File: config.mk
export PLATFORM = ihp-sg13g2
export DESIGN_NAME = timer_tick_gen
export DESIGN_NICKNAME = d
export VERILOG_FILES = /design/src/rtl/timer_tick_gen.sv
export SDC_FILE = /design/constraint.sdc
export NUM_CORES = 1
export LEC_CHECK = 0
export BUFFER_PORTS_ARGS = -buffer_cell sg13g2_buf_2
export CORE_AREA = 35 35 98 101
export DETAILED_ROUTE_END_ITERATION = 8
export DIE_AREA = 0 0 133 136
export GPL_TIMING_DRIVEN = 0
export PLACE_DENSITY_LB_ADDON = 0.15
export SLEW_MARGIN = 30
export SYNTH_ARGS = -nofsm -noshare
export SYNTH_HDL_FRONTEND = slang
export SYNTH_SLANG_ARGS = --single-unit
File: constraint.sdc
create_clock -name clk -period 0.8 [get_ports clk]
set_clock_uncertainty 0.1 [all_clocks]
set_input_delay 0 -clock clk [delete_from_list [all_inputs] [get_ports clk]]
set_output_delay 0 -clock clk [all_outputs]
set_load 0.03 [all_outputs]
File: src/rtl/timer_tick_gen.sv
// Tick generator for a 16-bit timer/counter. It produces one-cycle increment strobes
// from a prescaled clock (timer mode) or from falling edges on a synchronised pin (counter mode).
module timer_tick_gen #(
  parameter int unsigned PRESCALE    = 12,
  parameter int unsigned SYNC_STAGES = 2
) (
  input  logic clk,
  input  logic reset,
  input  logic gate,
  input  logic intx,
  input  logic tr,
  input  logic cin,
  input  logic c_t,
  output logic cnt_en,
  output logic run
);

  localparam int unsigned PW = (PRESCALE > 1) ? $clog2(PRESCALE) : 1;
  localparam logic [PW-1:0] PRESC_MAX = PW'(PRESCALE - 1);

  logic [SYNC_STAGES-1:0] cin_sync_q, cin_sync_d;
  logic [SYNC_STAGES-1:0] intx_sync_q, intx_sync_d;
  logic                   cin_d_q, cin_d_d;
  logic                   c_t_q, c_t_d;
  logic [PW-1:0]          presc_q, presc_d;
  logic                   run_q, run_d;
  logic                   cnt_en_q, cnt_en_d;

  logic cin_s;
  logic intx_s;
  logic fall;
  logic mode_chg;
  logic tick;

  assign cin_s    = cin_sync_q[SYNC_STAGES-1];
  assign intx_s   = intx_sync_q[SYNC_STAGES-1];
  assign fall     = cin_d_q & ~cin_s;
  assign mode_chg = c_t ^ c_t_q;

  always_comb begin
    cin_sync_d  = {cin_sync_q[SYNC_STAGES-2:0], cin};
    intx_sync_d = {intx_sync_q[SYNC_STAGES-2:0], intx};
    cin_d_d     = cin_s;
    c_t_d       = c_t;
    run_d       = tr & (~gate | intx_s);
  end

  // The prescaler advances on the registered run so that gating takes effect one cycle late.
  // When the gate is closed the prescaler holds its count and does not clear.
  always_comb begin
    presc_d = presc_q;
    tick    = 1'b0;
    if (!tr || c_t || mode_chg) begin
      presc_d = '0;
    end else if (run_q) begin
      if (presc_q == PRESC_MAX) begin
        presc_d = '0;
        tick    = 1'b1;
      end else begin
        presc_d = presc_q + 1'b1;
      end
    end
  end

  always_comb begin
    cnt_en_d = 1'b0;
    if (c_t) begin
      cnt_en_d = fall & run_q & ~mode_chg;
    end else begin
      cnt_en_d = tick;
    end
  end

  always_ff @(posedge clk) begin
    if (reset) begin
      cin_sync_q  <= '0;
      intx_sync_q <= '0;
      cin_d_q     <= 1'b0;
      c_t_q       <= 1'b0;
      presc_q     <= '0;
      run_q       <= 1'b0;
      cnt_en_q    <= 1'b0;
    end else begin
      cin_sync_q  <= cin_sync_d;
      intx_sync_q <= intx_sync_d;
      cin_d_q     <= cin_d_d;
      c_t_q       <= c_t_d;
      presc_q     <= presc_d;
      run_q       <= run_d;
      cnt_en_q    <= cnt_en_d;
    end
  end

  assign cnt_en = cnt_en_q;
  assign run    = run_q;

  a_no_back_to_back: assert property (@(posedge clk) disable iff (reset)
    cnt_en_q |=> !cnt_en_q);

  a_presc_range: assert property (@(posedge clk) disable iff (reset)
    presc_q <= PRESC_MAX);

endmodule

**Yosys cells after proc, flatten, opt, wreduce, memory -nomap -nowiden**

Cells that the tools add are included.

- Latch bits: 0
- Bits in registers: 12
- Memories: 0
- Memory bits (read-only): 0
- Output and inout port bits: 2
- Input port bits: 7
- Bits in writable memories: 0

- Shifts and indexed selects: 0
- Muxes and demuxes: 5
- Div/mod/pow operators: 0
- Equality and inequality tests: 1
- $mul: 0
- Reductions and logical operators: 4
- Add/subtract/negate cells: 1
- Bitwise logic cells: 9
- Order comparisons: 0

Operator list:

| cell | number |
|---|---|
| $add A4 B1 Y4 const B | 1 |
| $and A1 B1 Y1 | 4 |
| $eq A4 B4 Y1 const B | 1 |
| $mux W1 | 4 |
| $mux W4 | 1 |
| $not A1 Y1 | 3 |
| $logic_or A1 B1 Y1 | 2 |
| $reduce_or A2 Y1 | 1 |
| $logic_not A1 Y1 | 1 |
| $or A1 B1 Y1 | 1 |
| $xor A1 B1 Y1 | 1 |

**Depth between registers and ports, before layout**

Gate-level depths: netlist (run 1).

- Depth in word-level cells: 5
- Gate-level depth with buffers: 3

**Worst setup path before layout (run 1)**

OpenSTA, ideal clock, no wires.

- Kind: register to register
- Start: register run_q (netlist: run)
- End: register presc_q[3]
- Period minus slack after synthesis: 0.900 ns
- Slack: -0.100 ns
- Cell stages (with the launch flop): 4
- Path buffers: 0
- Data arrival time: 0.677 ns
- Data required time: 0.576 ns
- Path through: dfrbpq_1 -> nand3_1 -> mux2_1 -> nor2b_1

RTL lines:

| what | RTL line | text |
|---|---|---|
| start: declaration | 26 | `logic run_q, run_d;` |
| start signal: assignment | 89 | `run_q <= run_d;` |
| end signal: assignment | 88 | `presc_q <= presc_d;` |
| end: declaration | 25 | `logic [PW-1:0] presc_q, presc_d;` |

**Final worst setup path (run 1)**

- Start: input port c_t
- End: register cnt_en_q (netlist: cnt_en)

- Word-level cells in the longest chain between the ends: 4
- Elaborated cells on any way between the ends: 7
- Those cells by class: 2 x mux; 3 x bitwise; 2 x reduce/logical

RTL lines:

| what | RTL line | text |
|---|---|---|
| start: declaration | 13 | `input logic c_t,` |
| $xor A1 B1 Y1 or $logic_or A1 B1 Y1 (tied branches) | 38, 53 |  |
| $logic_or A1 B1 Y1 or $not A1 Y1 (tied branches) | 53, 68 |  |
| $mux W1 or $and A1 B1 Y1 (tied branches) | 53, 68 |  |
| $mux W1 (*) | 67 | `if (c_t) begin` |
| end signal: assignment | 90 | `cnt_en_q <= cnt_en_d;` |
| end: declaration | 27 | `logic cnt_en_q, cnt_en_d;` |

Every way passes the cells marked *; elsewhere a longest branch is shown, timed or not.
A chain may end at the register's enable or synchronous reset.

==> results by stage, run 1 <==
Outcome:
- The run finished, with violations left.
- The checks that failed: negative hold slack, negative setup slack.

Worst setup path:
- The critical-path maximum fanout is 2.
- STA classifies the critical path endpoint as a flip-flop.
- The class of the most critical setup path is in -> reg.
- The worst register-to-register path has a setup slack of -20 ps.
- In this run the critical register-to-register path is launched from run.
- The worst register-to-register path ends at presc_q[3].
- For the worst setup path, the data required time is 750 ps.
- The termination of the worst setup path is cnt_en.
- The kind of start point of the critical path is an input port.
- The depth of the worst register-to-register path is 3.
- Data on the critical path arrives at its endpoint at 780 ps.
- Tracing the worst setup path back leads to its startpoint at c_t.

Finish:
- The layout overhead on the synthesized area is 41.4%.
- For this run, the post-layout net count is 87.
- The count of antenna diodes in the layout is 0.
- The fraction of final layout cells sized beyond drive strength 1 is 22.8%.
- Leaving out fill and tap cells, the most frequent cells in the layout are sg13g2_tiehi, sg13g2_buf_2, sg13g2_nor2b_1, sg13g2_dfrbpq_1, sg13g2_dlygate4sd3_1.

Power:
- The design draws 0.00110 W.
- The net switching power is 0.000156 W.
- Registers are responsible for 74.6% of the overall power.
- The power per unit of standard cell area is 891 nW/um^2.
- Per report_power, the clock group accounts for 19.7% of the total.
- The switching part of the total power is 14.1%.
- Combinational logic is responsible for 5.8% of the overall power.
- The static leakage is 165 nW.
- The internal power contribution is 0.000948 W.
- The maximum VDD drop is 3.97 mV.

Clocking:
- The number of clock buffers added by TritonCTS is 3.
- The clock passes through at most 2 buffers.
- The later pin in the worst-skew pair is clocked with a latency of 170 ps.
- The clock input transition at the sequential cells of the worst setup and hold paths is 70 ps.
- TritonCTS built the clock tree.
- The root cell of the clock tree is sg13g2_buf_2.
- The number of H-tree branching levels is 1.
- The clock net in this run drives a total of 12 sinks.

STA:
- The transition time at the pin with the least slew margin is 142 ps.
- The post-layout minimum cycle time is 828 ps.
- The final count of negative-setup-slack endpoints is 4.
- Across all hold checks on the routed design, the worst slack comes to -67.8 ps.
- The final-report max-slew violation count came to 0.
- Setup repair after global routing could not meet its margin everywhere.
- Of the available clock period, the critical path in the final layout requires 104%.
- The relative slew slack is 94.3%.
- The maximum clock frequency is 1210 MHz.
- The number of endpoints with negative hold slack in the final report is 1.
- The number of max-fanout violations in the final report came to 0.
- After layout, the worst setup slack is -28.1 ps.

Drt:
- After detailed routing, the average wire length per cell comes to 20.0 um.
- The DRC violation total after the first TritonRoute iteration is 10.
- The number of optimization iterations in the first detailed-route pass is 3.
- Across all layers, the routed design uses 355 vias.
- The remaining routing DRC violations is 0.
- Summed over all layers, the routed wires come to 1.58 mm.
- The count of nets left with antenna violations once routing finished came out at 0.
- Dividing the detail-routed via count by the number of cells gives 4.49.

Place:
- The total half-perimeter wirelength after legalization and detailed placement is 1.09 mm.
- Before CTS, the worst setup slack after placement is -29.4 ps.
- Input and output buffers added on the ports amount to 8.
- Routability-driven placement finished with a final weighted congestion of 0.484.

Floorplan:
- The effective utilization at floorplan is 23.0%.
- The top-level I/O count is 9.
- The height of the die is 136 um.
- The horizontal die dimension is 133 um.
- The initialized floorplan defines 16 standard-cell rows.
- The total area inside the core boundary comes to 3800 um^2.
- The number of tap cells added at floorplan is 0.
- The floorplan step defined a die boundary enclosing 18100 um^2.

Yosys:
- After synthesis the cells add up to 876 um^2.
- The count of synthesis-stage warnings from yosys is 1.
- The flop and latch count out of synthesis is 12.
- After synthesis, flip-flops and latches occupy 67.1% of the total area.
- The cell count after synthesis is 43.
- The post-synthesis average cell area is 20.4 um^2.
- The netlist uses 15 different library cells.

Global route:
- Entering global routing, the biggest net connects 9 pins.
- Global routing used 1.26% of the available tracks across all layers.
- The first global-routing pass estimated 2.36 mm of wire.
- The aggregate global routing overflow is 0.
- The initial antenna violation count came to 0.
- The number of global-route vias before repair is 382.

Hold path:
- Counting instances, the worst hold path has a depth of 3.
- In this run the worst hold path is classified as in -> reg.

Flow run:
- Max-cap violations in this run came to 0.
==> repair_timing <==
action,CTS,global route
endpoints found under the setup margin,2,5
hold buffers,5,2
setup buffers,6,1
endpoints found under the hold margin,10,10
gates cloned,0,0
resized for setup,2,4
pin swaps,1,2
==> power by group through the flow <==
stage	registers (W)	clock network (W)	logic, W
finish	0.000823	0.000217	0.0000637
CTS	0.000821	0.000233	0.0000566
detailed placement	0.000841	0	0.0000394
global placement	0.000840	0	0.0000386
floorplan	0.000842	0	0.0000197
global route	0.000821	0.000247	0.0000710
==> synthesized netlist by cell type <==
cell | n | share of area (%)
sg13g2_dfrbpq_1 | 12 | 67
sg13g2_nor2b_1 | 8 | 8.3
sg13g2_nor2_1 | 4 | 3.3
sg13g2_a21oi_1 | 3 | 3.1
sg13g2_nand2b_1 | 3 | 3.1
sg13g2_inv_1 | 2 | 1.2
sg13g2_nand2_1 | 2 | 1.7
sg13g2_nand4_1 | 2 | 2.5
sg13g2_and2_1 | 1 | 1.0
sg13g2_mux2_1 | 1 | 2.1
sg13g2_nand3_1 | 1 | 1.0
sg13g2_or3_1 | 1 | 1.4
sg13g2_tiehi | 1 | 0.83
sg13g2_xnor2_1 | 1 | 1.7
sg13g2_xor2_1 | 1 | 1.7
==> area by class of cell <==
cell class	count	area, um^2
fillers	254	2560
flip-flops and latches	12	595
multi-input cells	28	279
repair buffers	21	232
tie cells	12	87.1
clock buffers	4	34.5
inverters	2	10.9
==> metrics by stage <==
step	hold slack (ps)	std cells	util (%)	area, um^2	TNS (ps)
2_1_floorplan	-47.2	54	-	958	-19.4
3_3_place_gp	37.8	62	27.1	1030	-21.1
3_5_place_dp	42.0	62	27.1	1030	-37.1
4_1_cts	-110	77	31.4	1190	-19.3
5_1_grt	-43.7	79	32.6	1240	-251
6_report	-67.8	79	32.6	1240	-48.5
==> kinds of logic (layout without fill, tap and decap cells) <==
| group | Yosys count | after routing | share of synthesized area [%] |
|---|---|---|---|
| AO/OA/AOI/OAI | 3 | 3 | 3.11 |
| multiplexers | 1 | 1 | 2.07 |
| AND/OR/NAND/NOR | 22 | 22 | 22.4 |
| other | 1 | 12 | 0.828 |
| XOR/XNOR | 2 | 2 | 3.31 |
| buffers and inverters | 2 | 27 | 1.24 |
| flip-flops | 12 | 12 | 67.1 |
==> flip-flops by register name (all words and copies together), names as in the netlist <==
name	count
c_t_q	1
run	1
intx_sync_q	2
cin_d_q	1
cnt_en	1
cin_sync_q	2
presc_q	4
==> how the worst min path moves through the flow <==
stage,slack (ps),to,start
6_report,-70,run,reset
2_1_floorplan,-50,c_t_q,reset
3_5_place_dp,40,run,gate
5_1_grt,-40,run,reset
4_1_cts,-110,cin_sync_q[1],reset
3_3_place_gp,40,run,gate
==> worst max-delay path: stages <==
cell,delay [ps]
sg13g2_buf_2,60
sg13g2_dlygate4sd3_1,380
sg13g2_nor2_1,120
sg13g2_nand4_1,130
sg13g2_a21oi_1,90
==> per-layer routing <==
layer	part of all wire (%)	GRT usage, %	routed length, um
Metal5	0	0	0
Metal2	54	2.97	846
Metal3	46	2.15	722
Metal4	0.51	0	8
Power figures use the tool's default switching activity.
==> run 2, diff against run 1 <==
CAP_MARGIN = 10   (was default)
TNS_END_PERCENT = 100   (was default)
clock period = 1 ns   (was 0.8 ns; I/O delays follow)
==> run 2 against run 1 <==
Against the previous run: the run now ends clean; global-route usage is 0.14 points lower; hold slack better by 150 ps; combinational power fell by 15%; die area stayed put; design area is 1.6% lower; register-to-register slack better by 150 ps; cell count fell by 5.1%; sequential power shrank 20%; via count down 7.6%; sequential cell count stayed put; wire length shrank 10%; critical path type unchanged; critical endpoint is now run; largest power group unchanged.
==> results by stage, run 2 (synthesis gave the netlist of run 1 again) <==
Finish:
- The net count of the finished layout is 84.
- From synthesis to final layout, the design area changed by 39.1%.
- The register with the most flip-flops in the final layout is presc_q.
- The number of antenna diodes in the final layout is 0.
- With fillers left out, the area of the finished cells amounts to 1220 um^2.
- The library cells used most frequently in the layout, excluding fill and tap cells, are sg13g2_dfrbpq_1, sg13g2_tiehi, sg13g2_buf_2.
- The fraction of final layout cells sized beyond drive strength 1 is 14.7%.
- In the final layout, the registers with the most flip-flops are presc_q: 4 flops, cin_sync_q: 2 flops, intx_sync_q: 2 flops.
- The final instance count without filler cells is 75.
- The flip-flop count of the largest register, all copies and words added is 4.

Floorplan:
- The area of the die is 18100 um^2.
- Across the placement rows, the number of tap cells is 0.
- In this run the count of I/O pins placed on the die edge is 9.
- For this configuration, the core starts out at a cell density of 23.0%.
- The floorplan has 16 rows.
- The height of the die is 136 um.
- The core region is 3800 um^2.
- Measured along the x axis, the die boundary spans 133 um.

Power:
- Dividing total power by cell area gives a power density of 715 nW/um^2.
- The maximum VDD drop is 1.79 mV.
- The static leakage is 167 nW.

Worst setup path:
- The kind of cell adding the most delay to the critical path is buffers and inverters.
- The critical path required time is 960 ps.
- Walking the worst path, the cells encountered are dlygate4sd3_1 -> buf_2 -> nand2b_1 -> a21oi_1 -> dlygate4sd3_1.
- The class of the most critical setup path is in -> reg.
- Data on the critical path arrives at its endpoint at 930 ps.
- On the worst path, the slowest cell contributes a delay of 370 ps.
- The cell repeated most along the worst path is sg13g2_dlygate4sd3_1.
- The slowest library cell on the worst path is sg13g2_dlygate4sd3_1.
- The critical-path maximum fanout is 2.
- The worst setup path is launched from an input port.
- The number of buffers and inverters on the critical path is 3.
- The capturing element type of the critical path is a flip-flop.

STA:
- Hold timing on the final database bottoms out at a slack of 79.8 ps.
- The final-layout setup total negative slack is 0 ps.
- The final-report max-slew violation count is 0.
- The worst setup margin is 32.3 ps.
- Setup violations remaining at the end of the flow were counted as 0.
- The number of endpoints with negative hold slack in the final report was 0.
- For the pin with the worst max-slew slack, the measured transition is 131 ps.
- The share of the clock period used by the worst path is 96.8%.
- The worst path in the final design needs a cycle of 968 ps, including I/O delays and setup.
- The maximum clock frequency is 1030 MHz.
- The number of max-fanout violations in the final report is 0.
- Setup repair after global routing left no endpoint under its margin.
- Measured against its own limit, the worst slew margin works out to 94.8%.

Clocking:
- The clock tree from TritonCTS is done.
- The number of H-tree branching levels is 1.
- The insertion delay to the later sink of the worst-skew pair is 170 ps.
- The tree is rooted in a sg13g2_buf_2.
- Buffers added to address setup during post-CTS repair amount to 0.
- The number of clock sinks is 12.
- The clock input transition at the sequential cells of the worst setup and hold paths is 70 ps.
- The maximum clock insertion buffer count is 2.
- The number of buffers created by CTS is 3.

Global route:
- The initial antenna violation count is 0.
- Global routing consumed, on the Metal4 layer, 0% of the routing resources.
- The Metal2 demand-to-capacity share in global routing is 2.36%.
- The number of global-route vias before repair is 327.
- Global routing used 1.12% of the available tracks.
- The first global-routing pass estimated 2.00 mm of wire.
- The layer with the highest usage after global routing is Metal2.
- The total overflow left after global routing is 0.
- The Metal3 track utilization from global routing is 2.13%.
- Entering global routing, the biggest net connects 7 pins.

Drt:
- The number of vias after detailed routing is 328.
- The sum of routed wire length over all layers is 1.42 mm.
- The count of nets left with antenna violations once routing finished came out at 0.
- The first TritonRoute pass finished after 2 iterations.
- The DRC violation total after the first TritonRoute iteration is 9.
- In the routed design, unresolved DRC markers number 0.
- After detailed routing, the number of vias per cell comes to 4.37.
- The routed wire length per instance is 18.9 um.

Hold path:
- The worst hold path belongs to the class in -> reg.

Place:
- Routability-driven placement finished with a final weighted congestion of 0.484.
- The worst setup timing slack at the placement stage is 139 ps.
- The placed instances occupy a cell area of 1030 um^2.
- Input and output buffers added on the ports amount to 8.
- Once placement completed, the tool counted placed cells totaling 62.

Outcome:
- The flow ran to the end, and the final reports show no timing, DRC or antenna violations.

Flow run:
- The tool flagged a number of max-cap violations equal to 0.
==> run 2: routing by layer <==
metal / wire length, um / vias up
Metal1: - / 201
Metal4: 6 / 0
Metal5: 0 / -
Metal2: 699 / 125
Metal3: 710 / 2
==> run 2: final timing paths <==
check                 start             end  slack [ps]  depth (start not counted)
min reg2reg  intx_sync_q[0]  intx_sync_q[1]         160                          1
min                   reset      presc_q[3]          80                          4
max                      tr             run          30                          5
max reg2reg             run      presc_q[3]         130                          3
==> run 2: tightest hold or removal path, delay by kind of cell <==
family | cells | cell delay (ps)
AND/OR/NAND/NOR | 3 | 250
buffers and inverters | 1 | 80
==> run 2: area by class of cell <==
| type | count | area [um^2] |
|---|---|---|
| clock buffers | 3 | 27.2 |
| fillers | 253 | 2580 |
| inverters | 2 | 10.9 |
| multi-input cells | 28 | 270 |
| flip-flops and latches | 12 | 588 |
| tie cells | 12 | 87.1 |
| repair buffers | 18 | 236 |
==> run 2: timing repair <==
action                                 in CTS  in global routing
endpoints found under the hold margin      10                  0
hold buffers                               10                  0
resized for setup                           0                  0
==> run 2: through the flow <==
step	total power [W]	utilization [%]
detailed placement	0.000703	27.1
global placement	0.000702	27.1
floorplan	0.000688	-
global route	0.000902	32.1
CTS	0.000887	32.1
finish	0.000872	32.1
==> run 2: power by group <==
| group | internal [W] | switching, W |
|---|---|---|
| registers | 0.000656 | 0.00000330 |
| logic | 0.0000355 | 0.0000187 |
| clock network | 0.0000602 | 0.0000987 |
==> run 3, diff against run 2 <==
CELL_PAD_IN_SITES_DETAIL_PLACEMENT = 0   (was default)
CELL_PAD_IN_SITES_GLOBAL_PLACEMENT = 1   (was default)
==> run 3 against run 2 <==
Against the previous run: maximum frequency grew 0.42%; sequential cell count is the same; worst setup slack gained 4.1 ps; count of clock-buffer cells in the layout is the same; power shrank 0.49%; cell count is the same; clock power shrank 3%; non-clock buffer count is the same; combinational power is essentially flat; sequential power is essentially flat; register-to-register slack is essentially flat.
==> results by stage, run 3 (synthesis gave the netlist of run 1 again) <==
STA:
- The share of the clock period used by the worst path is 96.4%.
- The final count of negative-setup-slack endpoints is 0.
- The final-report max-slew violation count is 0.
- The relative slew slack is 94.8%.
- Setup repair after global routing left no endpoint under its margin.
- For the final routed database, the setup TNS stands at 0 ps.
- Final hold analysis gives a worst-case slack of 89.4 ps.
- The smallest clock period supported by the final layout is computed as 964 ps.
- The number of max-fanout violations in the final report came to 0.
- The maximum clock frequency is 1040 MHz.
- The number of endpoints with negative hold slack in the final report is 0.
- For the pin with the worst max-slew slack, the measured transition is 132 ps.

Floorplan:
- The die covers 18100 um^2.
- The effective utilization at floorplan is 23.0%.
- The height of the die is 136 um.
- The die is 133 um wide.
- Pin placement for this block handled 9 I/O pins.
- The core region is 3800 um^2.
- The row count is 16.
- The number of tap cells added at floorplan is 0.

Clocking:
- The clock input transition at the sequential cells of the worst setup and hold paths is 70 ps.
- Counting the buffers created by CTS gives 3.
- TritonCTS built the clock tree.
- The number of clock sinks is 12.
- The maximum clock insertion buffer count is 2.
- The number of H-tree branching levels is 1.
- Clock tree synthesis selected as its root buffer the cell sg13g2_buf_2.
- The post-CTS setup buffer count is 0.
- The insertion delay to the later sink of the worst-skew pair is 170 ps.

Finish:
- The sequential cells in the finished layout cover a total of 588 um^2.
- Fill cells in the final layout number 264.
- The register bank with the most flops is presc_q.
- The utilization after layout is 32.1%.
- The final instance count without filler cells is 75.
- The register with the most flip-flops in the layout has 4 of them.
- The repair_antennas step left the layout with diodes totalling 0.
- The layout overhead on the synthesized area is 39.1%.
- The combined area of the multi-input logic cells is 270 um^2.
- The final net count is 84.
- In the layout the commonest cells are sg13g2_dfrbpq_1, sg13g2_tiehi, sg13g2_buf_2.
- The largest registers in the layout are presc_q: 4 flops, cin_sync_q: 2 flops, intx_sync_q: 2 flops.
- The fraction of final layout cells sized beyond drive strength 1 is 14.7%.

Flow run:
- Max-cap violations in this run came to 0.

Drt:
- The sum of routed wire length over all layers is 1.41 mm.
- The routed wire length per instance is 18.7 um.
- The DRC violation total after the first TritonRoute iteration is 4.
- The post-route antenna net violation count is 0.
- After detailed routing, the number of vias per cell comes to 4.39.
- The remaining routing DRC violations is 0.
- The number of vias after detailed routing is 329.
- Before antenna repair, the detailed router went through 4 iterations.

Power:
- The power after layout is 0.000868 W.
- Dividing total power by cell area gives a power density of 712 nW/um^2.
- The maximum VDD drop is 2.67 mV.
- In this run the static leakage power is 165 nW.

Place:
- The total half-perimeter wirelength after legalization and detailed placement is 1.08 mm.
- The port buffer count is 8.
- Counting tap cells, the placed design contains a total of 62 instances.
- At the end of routability-driven placement, the weighted congestion stood at 0.472.

Worst setup path:
- The peak per-stage delay on the critical path is 370 ps.
- The arrival time of data at the critical path endpoint is 920 ps.
- The class of the most critical setup path is in -> reg.
- Grouping stages by cell kind, the critical path spends the most delay in buffers and inverters.
- The capturing element type of the critical path is a flip-flop.
- The kind of start point of the critical path is an input port.
- Along the worst path, the maximum fanout reaches 2.
- At the worst endpoint, the required time is 960 ps.
- By instance count, the cell type seen most on the critical path is sg13g2_dlygate4sd3_1.
- Together, buffers and inverters on the worst path number 3.
- The slowest library cell on the worst path is sg13g2_dlygate4sd3_1.
- The signal on the critical path passes through dlygate4sd3_1 -> buf_2 -> nand2b_1 -> a21oi_1 -> dlygate4sd3_1.

Global route:
- The number of global-route vias before repair is 356.
- Global routing used 1.20% of the available tracks.
- The initial antenna violation count is 0.
- Summed over all layers, the global routing overflow is 0.
- The first-pass GRT wire length is 2.16 mm.
- The largest net degree at the start of global routing is 7.

Hold path:
- In this run the worst hold path is classified as in -> reg.

Outcome:
- The flow ran to the end, and the final reports show no timing, DRC or antenna violations.
## run 3: cell counts in the layout (fill, tap and decap cells not counted)
Identical to the previous run, type by type.
## run 3: path summary, 6_finish.rpt
kind | from | end | slack (ps) | depth (start not counted)
min | reset | presc_q[3] | 90 | 4
max reg2reg | run | presc_q[3] | 130 | 3
min reg2reg | cin_sync_q[0] | cin_sync_q[1] | 170 | 1
max | tr | run | 40 | 5
## run 3: layer usage
metal	share of wire, %	vias up	routed length [um]	track usage (%)
Metal5	0	-	0	0
Metal2	49	126	695	2.54
Metal1	-	201	-	-
Metal3	50	2	702	2.27
Metal4	0.50	0	7	0
## run 3: repair_timing
action / in CTS / in global routing
resized for setup: 0 / 0
setup endpoints to repair: 0 / 0
hold buffers: 10 / 0
endpoints found under the hold margin: 9 / 0
## run 3: stage by stage
step,setup WS [ps],instance area [um^2]
5_1_grt,26.1,1220
4_1_cts,46.8,1220
3_3_place_gp,132,1030
3_5_place_dp,147,1030
6_report,36.4,1220
2_1_floorplan,99.8,956
## run 3: final cells by class
| class | instances | area share (%) |
|---|---|---|
| clock buffer | 3 | 2.23 |
| tie | 12 | 7.14 |
| sequential | 12 | 48.2 |
| multi-input combinational | 28 | 22.2 |
| timing repair buffer | 18 | 19.3 |
| inverter | 2 | 0.893 |
## run 3: worst reg2reg max path: cells and delay by family (launching register included)
| family | cells | stage delay, ps |
|---|---|---|
| flip-flops | 1 | 250 |
| multiplexers | 1 | 160 |
| AND/OR/NAND/NOR | 2 | 240 |
## run 3: power by group
group / internal, W / switching, W / total [W]
logic: 0.0000355 / 0.0000187 / 0.0000543
registers: 0.000656 / 0.00000328 / 0.000659
clock network: 0.0000601 / 0.0000940 / 0.000154
